`src/rtl/pmod_keypad_entry.sv`:
```
// 4x4 matrix keypad scanner with frame-based debounce and a decimal entry
// accumulator that publishes a binary value on the E key.
module pmod_keypad_entry #(
  parameter int NDIGITS         = 2,
  parameter int NBITS           = 7,
  parameter int SCAN_POT        = 16,
  parameter int DEBOUNCE_FRAMES = 3
) (
  input  logic             clk,
  input  logic             rst,
  input  logic [3:0]       rows,
  output logic [3:0]       cols,
  output logic [3:0]       key_code,
  output logic             key_valid,
  output logic [NBITS-1:0] entry,
  output logic [1:0]       digit_count,
  output logic [NBITS-1:0] bin_out,
  output logic             bin_valid
);

  localparam int            CW         = $clog2(DEBOUNCE_FRAMES + 1);
  localparam logic [CW-1:0] DB_TARGET  = CW'(DEBOUNCE_FRAMES);
  localparam logic [1:0]    MAX_DIGITS = 2'(NDIGITS);

  typedef enum logic [1:0] {IDLE, CONFIRM, HELD, RELEASE} state_t;
  typedef enum logic [1:0] {CLS_NONE, CLS_SINGLE, CLS_MULTI} cls_t;

  logic [3:0]          rows_meta;
  logic [3:0]          rows_sync;
  logic [SCAN_POT+1:0] scan_cnt;
  logic [1:0]          col_idx;
  logic                dwell_end;
  logic                frame_end;
  logic [15:0]         held_keys;
  logic [15:0]         frame_keys;
  cls_t                frame_cls;
  logic [3:0]          frame_code;
  state_t              state;
  logic [CW-1:0]       db_cnt;
  logic [3:0]          cand_code;

  function automatic logic [3:0] key_map(input logic [3:0] idx);
    case (idx)
      4'd0:    return 4'h1;
      4'd1:    return 4'h2;
      4'd2:    return 4'h3;
      4'd3:    return 4'hA;
      4'd4:    return 4'h4;
      4'd5:    return 4'h5;
      4'd6:    return 4'h6;
      4'd7:    return 4'hB;
      4'd8:    return 4'h7;
      4'd9:    return 4'h8;
      4'd10:   return 4'h9;
      4'd11:   return 4'hC;
      4'd12:   return 4'h0;
      4'd13:   return 4'hF;
      4'd14:   return 4'hE;
      default: return 4'hD;
    endcase
  endfunction

  // Upper two counter bits select the column, lower SCAN_POT bits time the dwell.
  assign col_idx   = scan_cnt[SCAN_POT+1:SCAN_POT];
  assign dwell_end = &scan_cnt[SCAN_POT-1:0];
  assign frame_end = dwell_end && (col_idx == 2'd3);
  assign cols      = ~(4'b0001 << col_idx);

  // NOTE: sequential state uses non-blocking assignments so every flop samples pre-edge values.
  always_ff @(posedge clk) begin
    if (rst) begin
      rows_meta <= 4'hF;
      rows_sync <= 4'hF;
      scan_cnt  <= '0;
      held_keys <= '0;
    end else begin
      rows_meta <= rows;
      rows_sync <= rows_meta;
      scan_cnt  <= scan_cnt + (SCAN_POT+2)'(1);
      if (dwell_end) begin
        for (int r = 0; r < 4; r++) held_keys[4*r + int'(col_idx)] <= ~rows_sync[r];
      end
    end
  end

  // NOTE: every always_comb output gets a default first so no latch is inferred.
  always_comb begin
    frame_keys = held_keys;
    for (int r = 0; r < 4; r++) frame_keys[4*r + 3] = ~rows_sync[r];
  end

  always_comb begin
    frame_cls  = CLS_NONE;
    frame_code = 4'h0;
    if (frame_keys != 16'h0) begin
      if ((frame_keys & (frame_keys - 16'd1)) == 16'h0) frame_cls = CLS_SINGLE;
      else                                              frame_cls = CLS_MULTI;
    end
    for (int i = 0; i < 16; i++) begin
      if (frame_keys[i]) frame_code = key_map(4'(i));
    end
  end

  always_ff @(posedge clk) begin
    if (rst) begin
      state     <= IDLE;
      db_cnt    <= '0;
      cand_code <= '0;
      key_code  <= '0;
      key_valid <= 1'b0;
    end else begin
      key_valid <= 1'b0;
      if (frame_end) begin
        case (state)
          IDLE: begin
            if (frame_cls == CLS_SINGLE) begin
              cand_code <= frame_code;
              db_cnt    <= CW'(1);
              state     <= CONFIRM;
            end
          end
          CONFIRM: begin
            if (frame_cls == CLS_SINGLE && frame_code == cand_code) begin
              db_cnt <= db_cnt + CW'(1);
              if (db_cnt + CW'(1) == DB_TARGET) begin
                key_valid <= 1'b1;
                key_code  <= cand_code;
                state     <= HELD;
              end
            end else if (frame_cls == CLS_SINGLE) begin
              cand_code <= frame_code;
              db_cnt    <= CW'(1);
            end else begin
              state <= IDLE;
            end
          end
          HELD: begin
            if (frame_cls == CLS_NONE) begin
              db_cnt <= CW'(1);
              state  <= RELEASE;
            end
          end
          default: begin
            if (frame_cls == CLS_NONE) begin
              db_cnt <= db_cnt + CW'(1);
              if (db_cnt + CW'(1) == DB_TARGET) state <= IDLE;
            end else begin
              state <= HELD;
            end
          end
        endcase
      end
    end
  end

  // Acts on the registered key the cycle after key_valid; x10 is built from shifts.
  always_ff @(posedge clk) begin
    if (rst) begin
      entry       <= '0;
      digit_count <= '0;
      bin_out     <= '0;
      bin_valid   <= 1'b0;
    end else begin
      bin_valid <= 1'b0;
      if (key_valid) begin
        if (key_code <= 4'h9) begin
          if (digit_count < MAX_DIGITS) begin
            entry       <= (entry << 3) + (entry << 1) + NBITS'(key_code);
            digit_count <= digit_count + 2'd1;
          end
        end else if (key_code == 4'hC) begin
          entry       <= '0;
          digit_count <= '0;
        end else if (key_code == 4'hE) begin
          bin_out     <= entry;
          bin_valid   <= 1'b1;
          entry       <= '0;
          digit_count <= '0;
        end
      end
    end
  end

endmodule

```
`config.mk`:
```
export PLATFORM = ihp-sg13g2
export DESIGN_NAME = pmod_keypad_entry
export DESIGN_NICKNAME = d
export VERILOG_FILES = /design/src/rtl/pmod_keypad_entry.sv
export SDC_FILE = /design/constraint.sdc
export NUM_CORES = 1
export LEC_CHECK = 0
export ABC_AREA = 1
export BUFFER_PORTS_ARGS = -buffer_cell sg13g2_buf_4
export CORE_UTILIZATION = 62
export DETAILED_ROUTE_END_ITERATION = 12
export PLACE_DENSITY_LB_ADDON = 0.08
export SLEW_MARGIN = 20
export SYNTH_ARGS = -nofsm -noshare
export SYNTH_HDL_FRONTEND = slang
export SYNTH_SLANG_ARGS = --single-unit
```
`constraint.sdc`:
```
create_clock -name clk -period 3.6 [get_ports clk]
set_clock_uncertainty 0.2 [all_clocks]
set_input_delay 1.08 -clock clk [delete_from_list [all_inputs] [get_ports clk]]
set_output_delay 1.08 -clock clk [all_outputs]
set_load 0.01 [all_outputs]
```
### Yosys cells after proc, flatten, opt, wreduce, memory -nomap -nowiden

Index checks and enable logic that the tools add are counted.

| storage, ports and cells | value |
|---|---|
| bits in registers | 72 |
| input bits | 6 |
| output and inout port bits | 26 |
| logic and storage cells | 138 |

| cells by class | value |
|---|---|
| add/subtract/negate cells | 9 |
| order comparisons | 10 |
| equal/unequal tests | 15 |
| shift-type cells | 1 |
| mux-type cells | 56 |
| bitwise operators | 12 |
| reduce and logical (&&, ||, !) cells | 22 |

Operator list:

| kind | number |
|---|---|
| $mux 4 | 17 |
| $bwmux 16 | 4 |
| $mux 2 | 17 |
| $mux 7 | 4 |
| $add 18x1->18 const B | 1 |
| $and 16x16->16 | 1 |
| $logic_not 16->1 | 1 |
| $reduce_and 16->1 | 1 |
| $reduce_bool 16->1 | 1 |
| $sub 16x1->16 const B | 1 |
| $demux 1 s4 | 3 |
| $pmux 2 s3 | 2 |
| $add 4x2->5 const A | 2 |
| $ge 5x1->1 const B | 2 |
| $lt 5x5->1 const B | 2 |
| $not 1->1 | 10 |
| $reduce_and 3->1 | 3 |
| $eq 4x4->1 const B | 2 |
| $pmux 4 s2 | 1 |
| $reduce_and 4->1 | 2 |
| $reduce_or 4->1 | 2 |
| $add 7x4->7 | 1 |
| $add 7x7->7 | 1 |
| $mux 1 | 7 |
| other kinds (23) | 37 |

### Longest topological paths before layout

Gate-level depths: netlist (run 1).

| logic depth | value |
|---|---|
| word-level depth | 20 |
| depth in mapped cells | 22 |
| gate-level depth less buffers | 22 |

### Worst setup path after synthesis (run 1)

No wires, ideal clock.

| timing path | value |
|---|---|
| path type | flip-flop to flip-flop |
| from | register scan_cnt[0] |
| to | register key_code[1] |
| arrival | 1.598 ns |
| required time | 3.281 ns |
| path slack | 1.683 ns |
| cell stages (with the launch flop) | 12 |
| buffers on the path | 0 |
| clock period less this slack | 1.917 ns |
| cells stage by stage | dfrbpq_1 nand2_2 nor3_2 nand4_1 nor3_2 nand4_1 nor4_2 nand3_1 nor3_2 nand2b_1 nand2_1 nor2_1 |

| between the ends | value |
|---|---|
| cells in the longest elaborated chain, start to end | 3 |

Ends and longest elaborated chain:

| what | RTL line | RTL |
|---|---|---|
| start: declaration | 30 | `logic [SCAN_POT+1:0] scan_cnt;` |
| start signal: assignment | 79 | `scan_cnt <= scan_cnt + (SCAN_POT+2)'(1);` |
| $reduce_and 16->1 | 65 | `assign dwell_end = &scan_cnt[SCAN_POT-1:0];` |
| $logic_and 1x1->1 | 66 | `assign frame_end = dwell_end && (col_idx == 2'd3);` |
| $reduce_and 4->1 (no line) | n/a |  |
| end signal: assignment | 127 | `key_code <= cand_code;` |
| end: declaration | 13 | `output logic [3:0] key_code,` |

Every way passes these cells.
A chain may end at the register's enable or synchronous reset.

### Worst setup path in the final report (run 1)

| timing path | value |
|---|---|
| from | register scan_cnt[0] |
| to | register held_keys[1] |

| between the ends | value |
|---|---|
| cells in the longest elaborated chain, start to end | 1 |

Ends and longest elaborated chain:

| what | RTL line | RTL |
|---|---|---|
| $reduce_and 16->1 | 65 |  |
| end signal: assignment | 75 | `held_keys <= '0;` |
| end: declaration | 34 | `logic [15:0] held_keys;` |

Every way passes these cells.

==> results of run 1 <==
==> power groups by stage <==
stage          sequential, uW  combinational, uW  clock, uW
2_1_floorplan            1030               36.1          0
3_3_place_gp             1030               45.3          0
3_5_place_dp             1030               46.5          0
4_1_cts                  1020               46.6        570
5_1_grt                  1020               55.0        603
6_report                 1020               48.2        559
==> flip-flops by register name (all words and copies together), names as in the netlist <==
name	count
key_code	4
rows_meta	4
scan_cnt	18
entry	7
cand_code	4
state	2
db_cnt	2
digit_count	2
held_keys	12
key_valid	1
bin_valid	1
rows_sync	4
bin_out	7
==> layer usage <==
layer	GRT usage, %	part of all wire, %
Metal5	0	0
Metal4	0.414	5.5
Metal3	11.4	41
Metal2	20.7	54
==> logic make-up (layout without fill, tap and decap cells) <==
kind of cell    after synthesis  in the layout
simple gates                211            211
compound gates               83             83
buf+inv                      74            138
flops                        68             68
xor+xnor                     16             16
other cells                   1             68
==> metrics by stage <==
step | setup slack, ps | instance area, sq um
after floorplan | 1680 | 7000
after global placement | 1320 | 7470
after detailed placement | 1260 | 7470
after CTS | 1250 | 7920
after global routing | 925 | 7920
final | 1230 | 7920
==> worst paths after layout <==
| check | cells after the start | slack, ps | to | from |
|---|---|---|---|---|
| setup / recovery | 12 | 1230 | held_keys[1]$_SDFFE_PP0P_ | scan_cnt[0]$_SDFF_PP0_ |
| hold / removal | 1 | 70 | rows_sync[3]$_SDFF_PP1_ | rows_meta[3]$_SDFF_PP1_ |
| setup reg to reg | 12 | 1230 | held_keys[1]$_SDFFE_PP0P_ | scan_cnt[0]$_SDFF_PP0_ |
| hold reg to reg | 1 | 70 | rows_sync[3]$_SDFF_PP1_ | rows_meta[3]$_SDFF_PP1_ |
==> final cells by class <==
type | count | area [sq um]
sequential | 68 | 3330
fill | 422 | 2120
multi-input combinational | 310 | 2740
tie | 68 | 494
timing repair buffer | 45 | 552
clock buffer | 17 | 392
clock inverter | 12 | 65.3
inverter | 64 | 350
==> cell usage after synthesis <==
library cell	number	share of area, %
nand2b_2	2	0.45
nor4_2	1	0.33
nand4_1	4	0.67
dfrbpq_1	68	51
xor2_1	8	1.8
nor2b_1	9	1.3
a21oi_1	44	6.1
buf_1	7	0.78
a21o_1	2	0.39
tiehi	1	0.11
o21ai_1	34	4.7
a22oi_1	3	0.50
inv_1	63	5.3
nor3_2	3	0.75
nor4_1	3	0.50
nand2_2	2	0.33
nor2_1	57	6.3
nand2_1	72	8.0
buf_2	1	0.14
nand2b_1	17	2.4
nand3_1	12	1.7
and2_1	2	0.28
buf_4	2	0.45
xnor2_1	8	1.8
inv_2	1	0.11
nor3_1	27	3.8
==> flow_metrics.env, run 1 <==
export IMPL_status="finished with violations"
export IMPL_violations="max-fanout violations"
export IMPL_p_seq_share_pct=62.7
export IMPL_hp_class="reg2reg"
export IMPL_crit_chain="nand2_2, nor3_2, nand4_1, nor3_2, nand4_1, nor4_2, nand2_1, inv_1, nand2b_1, buf_1, o21ai_1, a21oi_1"
export IMPL_die_y_um=138
export IMPL_firstDrtPassIters=4
export IMPL_crit_required_ps=3600
export IMPL_power_density_nw_per_um2=206
export IMPL_comb_power_share_pct=3.0
export IMPL_insertion_delay_ps=330
export IMPL_n_tap_cell=0
export IMPL_worstPathArrival_ps=2370
export IMPL_leakagePower_uw=0.181
export IMPL_layout_cells_non_filler=584
export IMPL_io_buffers=31
export IMPL_nNetsFinal=580
export IMPL_synth_warnings=1
export IMPL_endpoint_kind="register"
export IMPL_ir_drop_mv=2.25
export IMPL_synth_comb_area_leader="simple AND/OR/NAND/NOR gates"
export IMPL_die_area_sq_um=18900
export IMPL_wl_metal3_um=4140
export IMPL_grt_max_degree=17
export IMPL_metal2_length_um=5460
export IMPL_cts_tree="done"
export IMPL_intPower_uw=1380
export IMPL_slew_headroom_pct=87.9
export IMPL_io_pins=32
export IMPL_syn2layout_area_growth_pct=21.6
export IMPL_postRouteAntennaNets=0
export IMPL_max_freq_ghz=0.423
export IMPL_fp_row_count=26
export IMPL_vias=3122
export IMPL_grt_pass1_vias=3022
export IMPL_antenna_found_initial=0
export IMPL_hold_ws_ps=65.4
export IMPL_post_route_period_util_pct=65.7
export IMPL_synth_mux_area_share_pct=0
export IMPL_drc=0
export IMPL_slew_violations=0
export IMPL_rsz0062_at_grt="no"
export IMPL_dp_cells=555
export IMPL_post_drt_via_cell_ratio=5.35
export IMPL_final_common_cell="inv_1"
export IMPL_postCtsSetupBuffers=0
export IMPL_numCtsBuffers=17
export IMPL_clock_path_buffers=2
export IMPL_post_dp_hpwl_um=7960
export IMPL_crit_family="simple AND/OR/NAND/NOR gates"
export IMPL_swShare_pct=15.3
export IMPL_path_buf_inv=2
export IMPL_final_hold_viol_count=0
export IMPL_grt_use_total_pct=7.81
export IMPL_routedWlPerCell_um=17.4
export IMPL_critPathSlowestCell="nor4_2"
export IMPL_ys_seq_area_share_pct=51.1
export IMPL_synthXorXnorAreaFrac_pct=3.56
export IMPL_cp_start_kind="register"
export IMPL_drv_fanout=1
export IMPL_root_buffer="buf_4"
export IMPL_wl_metal4_um=564
export IMPL_ys_ff_latch=68
export IMPL_fp_dieW_um=138
export IMPL_gp_congestion=0.506
export IMPL_synthesis_area_sq_um=6520
export IMPL_tightestPinTransition_ps=303
export IMPL_postLayoutCoreUtil_pct=78.9
export IMPL_critPathMaxStageDelay_ps=270
export IMPL_maxCapViolCount=0
export IMPL_synth_cell_types=26
export IMPL_final_cell_mix="inv_1, nand2_1, dfrbpq_1, tiehi, nor2_1"
export IMPL_start_util_pct=64.9
export IMPL_synth_area_per_cell_sq_um=14.4
export IMPL_cts_max_level=4
export IMPL_grt_overflow=0
export IMPL_critical_path_max_fanout=8
export IMPL_synth_compound_area_share_pct=11.7
export IMPL_cts_sinks=68
export IMPL_drt_iter0_markers=250
export IMPL_fin_crit_ps=2370
export IMPL_clkPwrFrac_pct=34.3
export IMPL_core_sq_um=10000
export IMPL_diodes=0
export IMPL_totalPowerFinal_uw=1630
export IMPL_switching_power_uw=249
export IMPL_wl_um=10200
export IMPL_synthCells=453
export IMPL_cts_clk_slew_worst_paths_ps=30
export IMPL_synth_simple_area_share_pct=26.7
export IMPL_grt_pass1_wl_um=17200
export IMPL_setup_tns_ps=0
export IMPL_ctsResizeCount=0
export IMPL_setup_violations=0
export IMPL_cts_hold_buf=0
export IMPL_drive_gt1_share_pct=9.76
export IMPL_worstSetupPathType="reg2reg"
(Power assumes the default switching activity.)
==> run 2, diff against run 1 <==
- CORE_UTILIZATION: 62 -> 54
- clock period: 3.6 -> 2 ns (I/O delays scaled with it)
==> flow_metrics.env, run 2 (synthesized netlist as in run 1, its figures left out) <==
export IMPL_status="finished with violations"
export IMPL_violations="max-fanout violations"
export IMPL_maxCapViolCount=0
export IMPL_metal2_length_um=6030
export IMPL_ir_drop_mv=4.11
export IMPL_regMostFlops="scan_cnt"
export IMPL_drv_fanout=1
export IMPL_worstPathArrival_ps=1980
export IMPL_firstDrtPassIters=4
export IMPL_layout_cells_non_filler=614
export IMPL_critical_path_max_fanout=5
export IMPL_grt_max_degree=17
export IMPL_dp_cells=574
export IMPL_reg2regPathDepth=16
export IMPL_holdPathEnd="rows_sync[3]$_SDFF_PP1_"
export IMPL_crit_chain="nor2_1, nand2_2, nor3_2, nand3_1, nand2_1, nand3_1, nor2_1, nand3_1, nor2b_1, nand2_2, nor2_2, inv_1, nand2_2, buf_1, nor2b_1, nor3_1"
export IMPL_n_tap_cell=0
export IMPL_grt_use_total_pct=7.31
export IMPL_wl_metal4_um=364
export IMPL_die_area_sq_um=21000
export IMPL_timing_reg2reg_setup_slack_ps=20
export IMPL_final_cell_mix="inv_1, tiehi, nand2_1, dfrbpq_1, nor2_1"
export IMPL_final_hold_viol_count=0
export IMPL_hp_start="rows_meta[3]$_SDFF_PP1_"
export IMPL_drc=0
export IMPL_gp_congestion=0.494
export IMPL_reg_top3="scan_cnt x18, held_keys x12"
export IMPL_grt_overflow=0
export IMPL_postLayoutSetupSlackWorst_ps=21.4
export IMPL_cts_sinks=68
export IMPL_cts_tree="done"
export IMPL_drt_iter0_markers=150
export IMPL_start_util_pct=56.3
export IMPL_reg2reg_to="cand_code[1]$_SDFFE_PP0P_"
export IMPL_root_buffer="buf_4"
export IMPL_use_metal3_pct=11.0
export IMPL_critPathSlowestCell="dfrbpq_1"
export IMPL_diodes=0
export IMPL_slew_violations=0
export IMPL_nFillCells=550
export IMPL_setup_violations=0
export IMPL_final_common_cell="inv_1"
export IMPL_totalPowerFinal_uw=2940
export IMPL_cts_max_level=4
export IMPL_syn2layout_area_growth_pct=27.2
export IMPL_preCtsSetupSlack_ps=-72.2
export IMPL_worstSetupPathType="reg2reg"
export IMPL_leakagePower_uw=0.253
export IMPL_insertion_delay_ps=330
export IMPL_wl_metal3_um=4480
export IMPL_rsz0062_at_grt="yes"
export IMPL_grt_pass1_vias=3121
export IMPL_antenna_found_initial=0
export IMPL_grt_most_used_layer="Metal2"
export IMPL_max_freq_ghz=0.505
export IMPL_fin_crit_ps=1980
export IMPL_gr_usage_metal4_pct=0.175
export IMPL_clock_path_buffers=2
export IMPL_nNetsFinal=610
export IMPL_io_buffers=31
export IMPL_wl_um=10900
export IMPL_crit_required_ps=2000
export IMPL_hold_ws_ps=66.7
export IMPL_fp_dieW_um=145
export IMPL_postRouteAntennaNets=0
export IMPL_tightestPinTransition_ps=284
export IMPL_die_y_um=145
export IMPL_numCtsBuffers=17
export IMPL_rr_startpoint="held_keys[6]$_SDFFE_PP0P_"
export IMPL_grt_pass1_wl_um=17800
export IMPL_critPathMaxStageDelay_ps=190
export IMPL_fp_row_count=28
export IMPL_metal2_usage_pct=19.1
export IMPL_hp_class="reg2reg"
export IMPL_core_sq_um=11600
export IMPL_cp_start_kind="register"
export IMPL_min_path_cells=1
export IMPL_drive_gt1_share_pct=14.3
export IMPL_vias=3183
export IMPL_largest_reg_flops=18
export IMPL_slew_headroom_pct=88.7
export IMPL_post_dp_hpwl_um=8200
export IMPL_routedWlPerCell_um=17.7
export IMPL_endpoint_kind="register"
export IMPL_power_density_nw_per_um2=355
export IMPL_io_pins=32
export IMPL_post_route_period_util_pct=98.9
export IMPL_cts_clk_slew_worst_paths_ps=30
export IMPL_cts_hold_buf=0
export IMPL_postLayoutCoreUtil_pct=71.6
export IMPL_post_drt_via_cell_ratio=5.18
run 2: what timing repair did:
item | in CTS | in global routing
resized for setup | 1 | 30
hold endpoints to repair | 0 | 0
pin swaps | 3 | 10
setup buffers | 3 | 8
setup endpoints to repair | 11 | 26
run 2: worst max path at each step:
| stage | from | end | slack [ps] |
|---|---|---|---|
| 2_1_floorplan | scan_cnt[0]$_SDFF_PP0_ | key_code[1]$_SDFFE_PP0P_ | 80 |
| 3_5_place_dp | held_keys[2]$_SDFFE_PP0P_ | key_code[3]$_SDFFE_PP0P_ | -70 |
| 4_1_cts | held_keys[1]$_SDFFE_PP0P_ | state[1]$_SDFFE_PP0P_ | 10 |
| 6_report | held_keys[6]$_SDFFE_PP0P_ | cand_code[1]$_SDFFE_PP0P_ | 20 |
| 5_1_grt | held_keys[5]$_SDFFE_PP0P_ | cand_code[1]$_SDFFE_PP0P_ | -170 |
| 3_3_place_gp | held_keys[2]$_SDFFE_PP0P_ | key_code[3]$_SDFFE_PP0P_ | -8 |
run 2: layout make-up:
cell class | instances | area [sq um] | share of cell area (%)
sequential | 68 | 3330 | 40.2
tie | 68 | 494 | 5.95
clock inverter | 12 | 65.3 | 0.788
multi-input combinational | 310 | 2840 | 34.3
inverter | 64 | 356 | 4.29
clock buffer | 17 | 392 | 4.73
timing repair buffer | 75 | 804 | 9.70
run 2: power breakdown:
group	internal [uW]	switching [uW]	total (uW)
logic	35.2	62.6	97.8
clock network	620	379	1000
registers	1840	4.54	1840
run 2: stage by stage:
step	cell area (sq um)	TNS (ps)
3_3_place_gp	7610	-28.2
4_1_cts	8100	0
5_1_grt	8290	-1330
2_1_floorplan	7000	0
6_report	8290	0
3_5_place_dp	7610	-410
run 2: worst max-delay path: cells and delay by family, from the launching register on:
kind | cells | cell delay [ps]
DFF | 1 | 190
buffers and inverters | 2 | 130
and+or+nand+nor | 14 | 1330
run 2: per-layer routing:
| metal | part of all wire, % | vias to the layer above |
|---|---|---|
| Metal5 | 0 | - |
| Metal4 | 3.3 | 0 |
| Metal3 | 41 | 71 |
| Metal2 | 55 | 1352 |
| Metal1 | - | 1760 |
==> run 3, diff against run 2 <==
- MAX_ROUTING_LAYER: unset -> Metal4
==> flow_metrics.env, run 3 (synthesized netlist as in run 1, its figures left out) <==
export IMPL_status="finished with violations"
export IMPL_violations="max-fanout violations"
export IMPL_hp_start="rows_meta[3]$_SDFF_PP1_"
export IMPL_rsz0062_at_grt="yes"
export IMPL_final_design_area_no_fill_sq_um=8290
export IMPL_totalPowerFinal_uw=2940
export IMPL_routed_top_layer="Metal4"
export IMPL_slew_violations=0
export IMPL_die_area_sq_um=21000
export IMPL_power_density_nw_per_um2=355
export IMPL_maxCapViolCount=0
export IMPL_post_dp_hpwl_um=8200
export IMPL_timing_reg2reg_setup_slack_ps=6
export IMPL_cts_hold_buf=0
export IMPL_reg2regPathDepth=16
export IMPL_metal2_length_um=6020
export IMPL_final_cell_mix="inv_1, tiehi, nand2_1, dfrbpq_1, nor2_1"
export IMPL_fp_dieW_um=145
export IMPL_vias=3175
export IMPL_regMostFlops="scan_cnt"
export IMPL_tightestPinTransition_ps=289
export IMPL_post_drt_via_cell_ratio=5.17
export IMPL_grt_pass1_wl_um=17800
export IMPL_reg2reg_to="cand_code[1]$_SDFFE_PP0P_"
export IMPL_grt_use_total_pct=10.2
export IMPL_gp_congestion=0.610
export IMPL_drive_gt1_share_pct=14.3
export IMPL_fin_crit_ps=1990
export IMPL_nNetsFinal=610
export IMPL_drt_iter0_markers=210
export IMPL_grt_pass1_vias=3141
export IMPL_insertion_delay_ps=330
export IMPL_grt_overflow=0
export IMPL_slew_headroom_pct=88.5
export IMPL_diodes=0
export IMPL_wl_metal4_um=404
export IMPL_clock_path_buffers=2
export IMPL_worstSetupPathType="reg2reg"
export IMPL_postRouteAntennaNets=0
export IMPL_core_sq_um=11600
export IMPL_cts_tree="done"
export IMPL_cts_sinks=68
export IMPL_antenna_found_initial=0
export IMPL_postLayoutSetupSlackWorst_ps=5.65
export IMPL_crit_required_ps=2000
export IMPL_critical_path_max_fanout=5
export IMPL_drv_fanout=1
export IMPL_endpoint_kind="register"
export IMPL_io_pins=32
export IMPL_root_buffer="buf_4"
export IMPL_max_freq_ghz=0.501
export IMPL_leakagePower_uw=0.253
export IMPL_min_path_cells=1
export IMPL_hold_ws_ps=66.6
export IMPL_cts_max_level=4
export IMPL_setup_violations=0
export IMPL_cp_start_kind="register"
export IMPL_preCtsSetupSlack_ps=-72.2
export IMPL_ir_drop_mv=4.11
export IMPL_start_util_pct=56.3
export IMPL_numCtsBuffers=17
export IMPL_setup_tns_ps=0
export IMPL_syn2layout_area_growth_pct=27.2
export IMPL_holdPathEnd="rows_sync[3]$_SDFF_PP1_"
export IMPL_io_buffers=31
export IMPL_wl_um=10900
export IMPL_worstPathArrival_ps=1990
export IMPL_grt_max_degree=17
export IMPL_die_y_um=145
export IMPL_routedWlPerCell_um=17.7
export IMPL_hp_class="reg2reg"
export IMPL_fp_row_count=28
export IMPL_n_tap_cell=0
export IMPL_cts_clk_slew_worst_paths_ps=30
export IMPL_reg_top3="scan_cnt x18, held_keys x12"
export IMPL_rr_startpoint="held_keys[6]$_SDFFE_PP0P_"
export IMPL_firstDrtPassIters=4
export IMPL_final_common_cell="inv_1"
export IMPL_final_hold_viol_count=0
export IMPL_wl_metal3_um=4470
export IMPL_largest_reg_flops=18
export IMPL_dpl_cell_area_sq_um=7610
export IMPL_drc=0
export IMPL_nFillCells=550
export IMPL_post_route_period_util_pct=99.7
-- run 3: cell type report --
| type | count | area [sq um] | share of cell area [%] |
|---|---|---|---|
| flip-flops and latches | 68 | 3330 | 40.2 |
| repair buffers | 75 | 804 | 9.70 |
| multi-input cells | 310 | 2840 | 34.3 |
| inverters | 64 | 356 | 4.29 |
| clock buffers | 17 | 392 | 4.73 |
| clock inverters | 12 | 65.3 | 0.788 |
| tie cells | 68 | 494 | 5.95 |
-- run 3: worst max-delay path by stage --
| stage | from | endpoint | slack [ps] | depth (start not counted) |
|---|---|---|---|---|
| floorplan | scan_cnt[0]$_SDFF_PP0_ | key_code[1]$_SDFFE_PP0P_ | 80 | 11 |
| CTS | held_keys[1]$_SDFFE_PP0P_ | state[1]$_SDFFE_PP0P_ | 10 | 18 |
| global placement | held_keys[2]$_SDFFE_PP0P_ | key_code[3]$_SDFFE_PP0P_ | -8 | 14 |
| detailed placement | held_keys[2]$_SDFFE_PP0P_ | key_code[3]$_SDFFE_PP0P_ | -70 | 14 |
| global route | held_keys[5]$_SDFFE_PP0P_ | cand_code[1]$_SDFFE_PP0P_ | -170 | 16 |
| finish | held_keys[6]$_SDFFE_PP0P_ | cand_code[1]$_SDFFE_PP0P_ | 6 | 16 |
-- run 3: worst max-delay path, stage by stage (launching register included) --
cell	delay [ps]
dfrbpq_1	190
nor2_1	110
nand2_2	110
nor3_2	140
nand3_1	160
nand2_1	70
nand3_1	90
nor2_1	70
nand3_1	120
nor2b_1	110
nand2_2	100
nor2_2	70
inv_1	50
nand2_2	60
buf_1	80
nor2b_1	30
nor3_1	90
-- run 3: repair_timing --
action,4_1_cts,5_1_grt
cloned,0,0
setup buffers,3,8
endpoints found under the hold margin,0,0
resized for setup,1,30
setup endpoints to repair,11,26
pin swaps,3,10
-- run 3: metrics by stage --
stage,utilization [%],std cells
floorplan,-,520
global placement,65.7,574
detailed placement,65.7,574
CTS,69.9,606
global route,71.6,614
finish,71.6,614
-- run 3: report_power, final --
group / internal (uW) / switching (uW)
Sequential: 1840 / 4.50
Clock: 620 / 380
Combinational: 35.2 / 62.5
-- run 3: routing by layer --
| metal | vias to the layer above | track usage (%) |
|---|---|---|
| Metal1 | 1756 | - |
| Metal2 | 1346 | 19.2 |
| Metal3 | 73 | 11.0 |
| Metal4 | 0 | 0.175 |
| Metal5 | - | - |
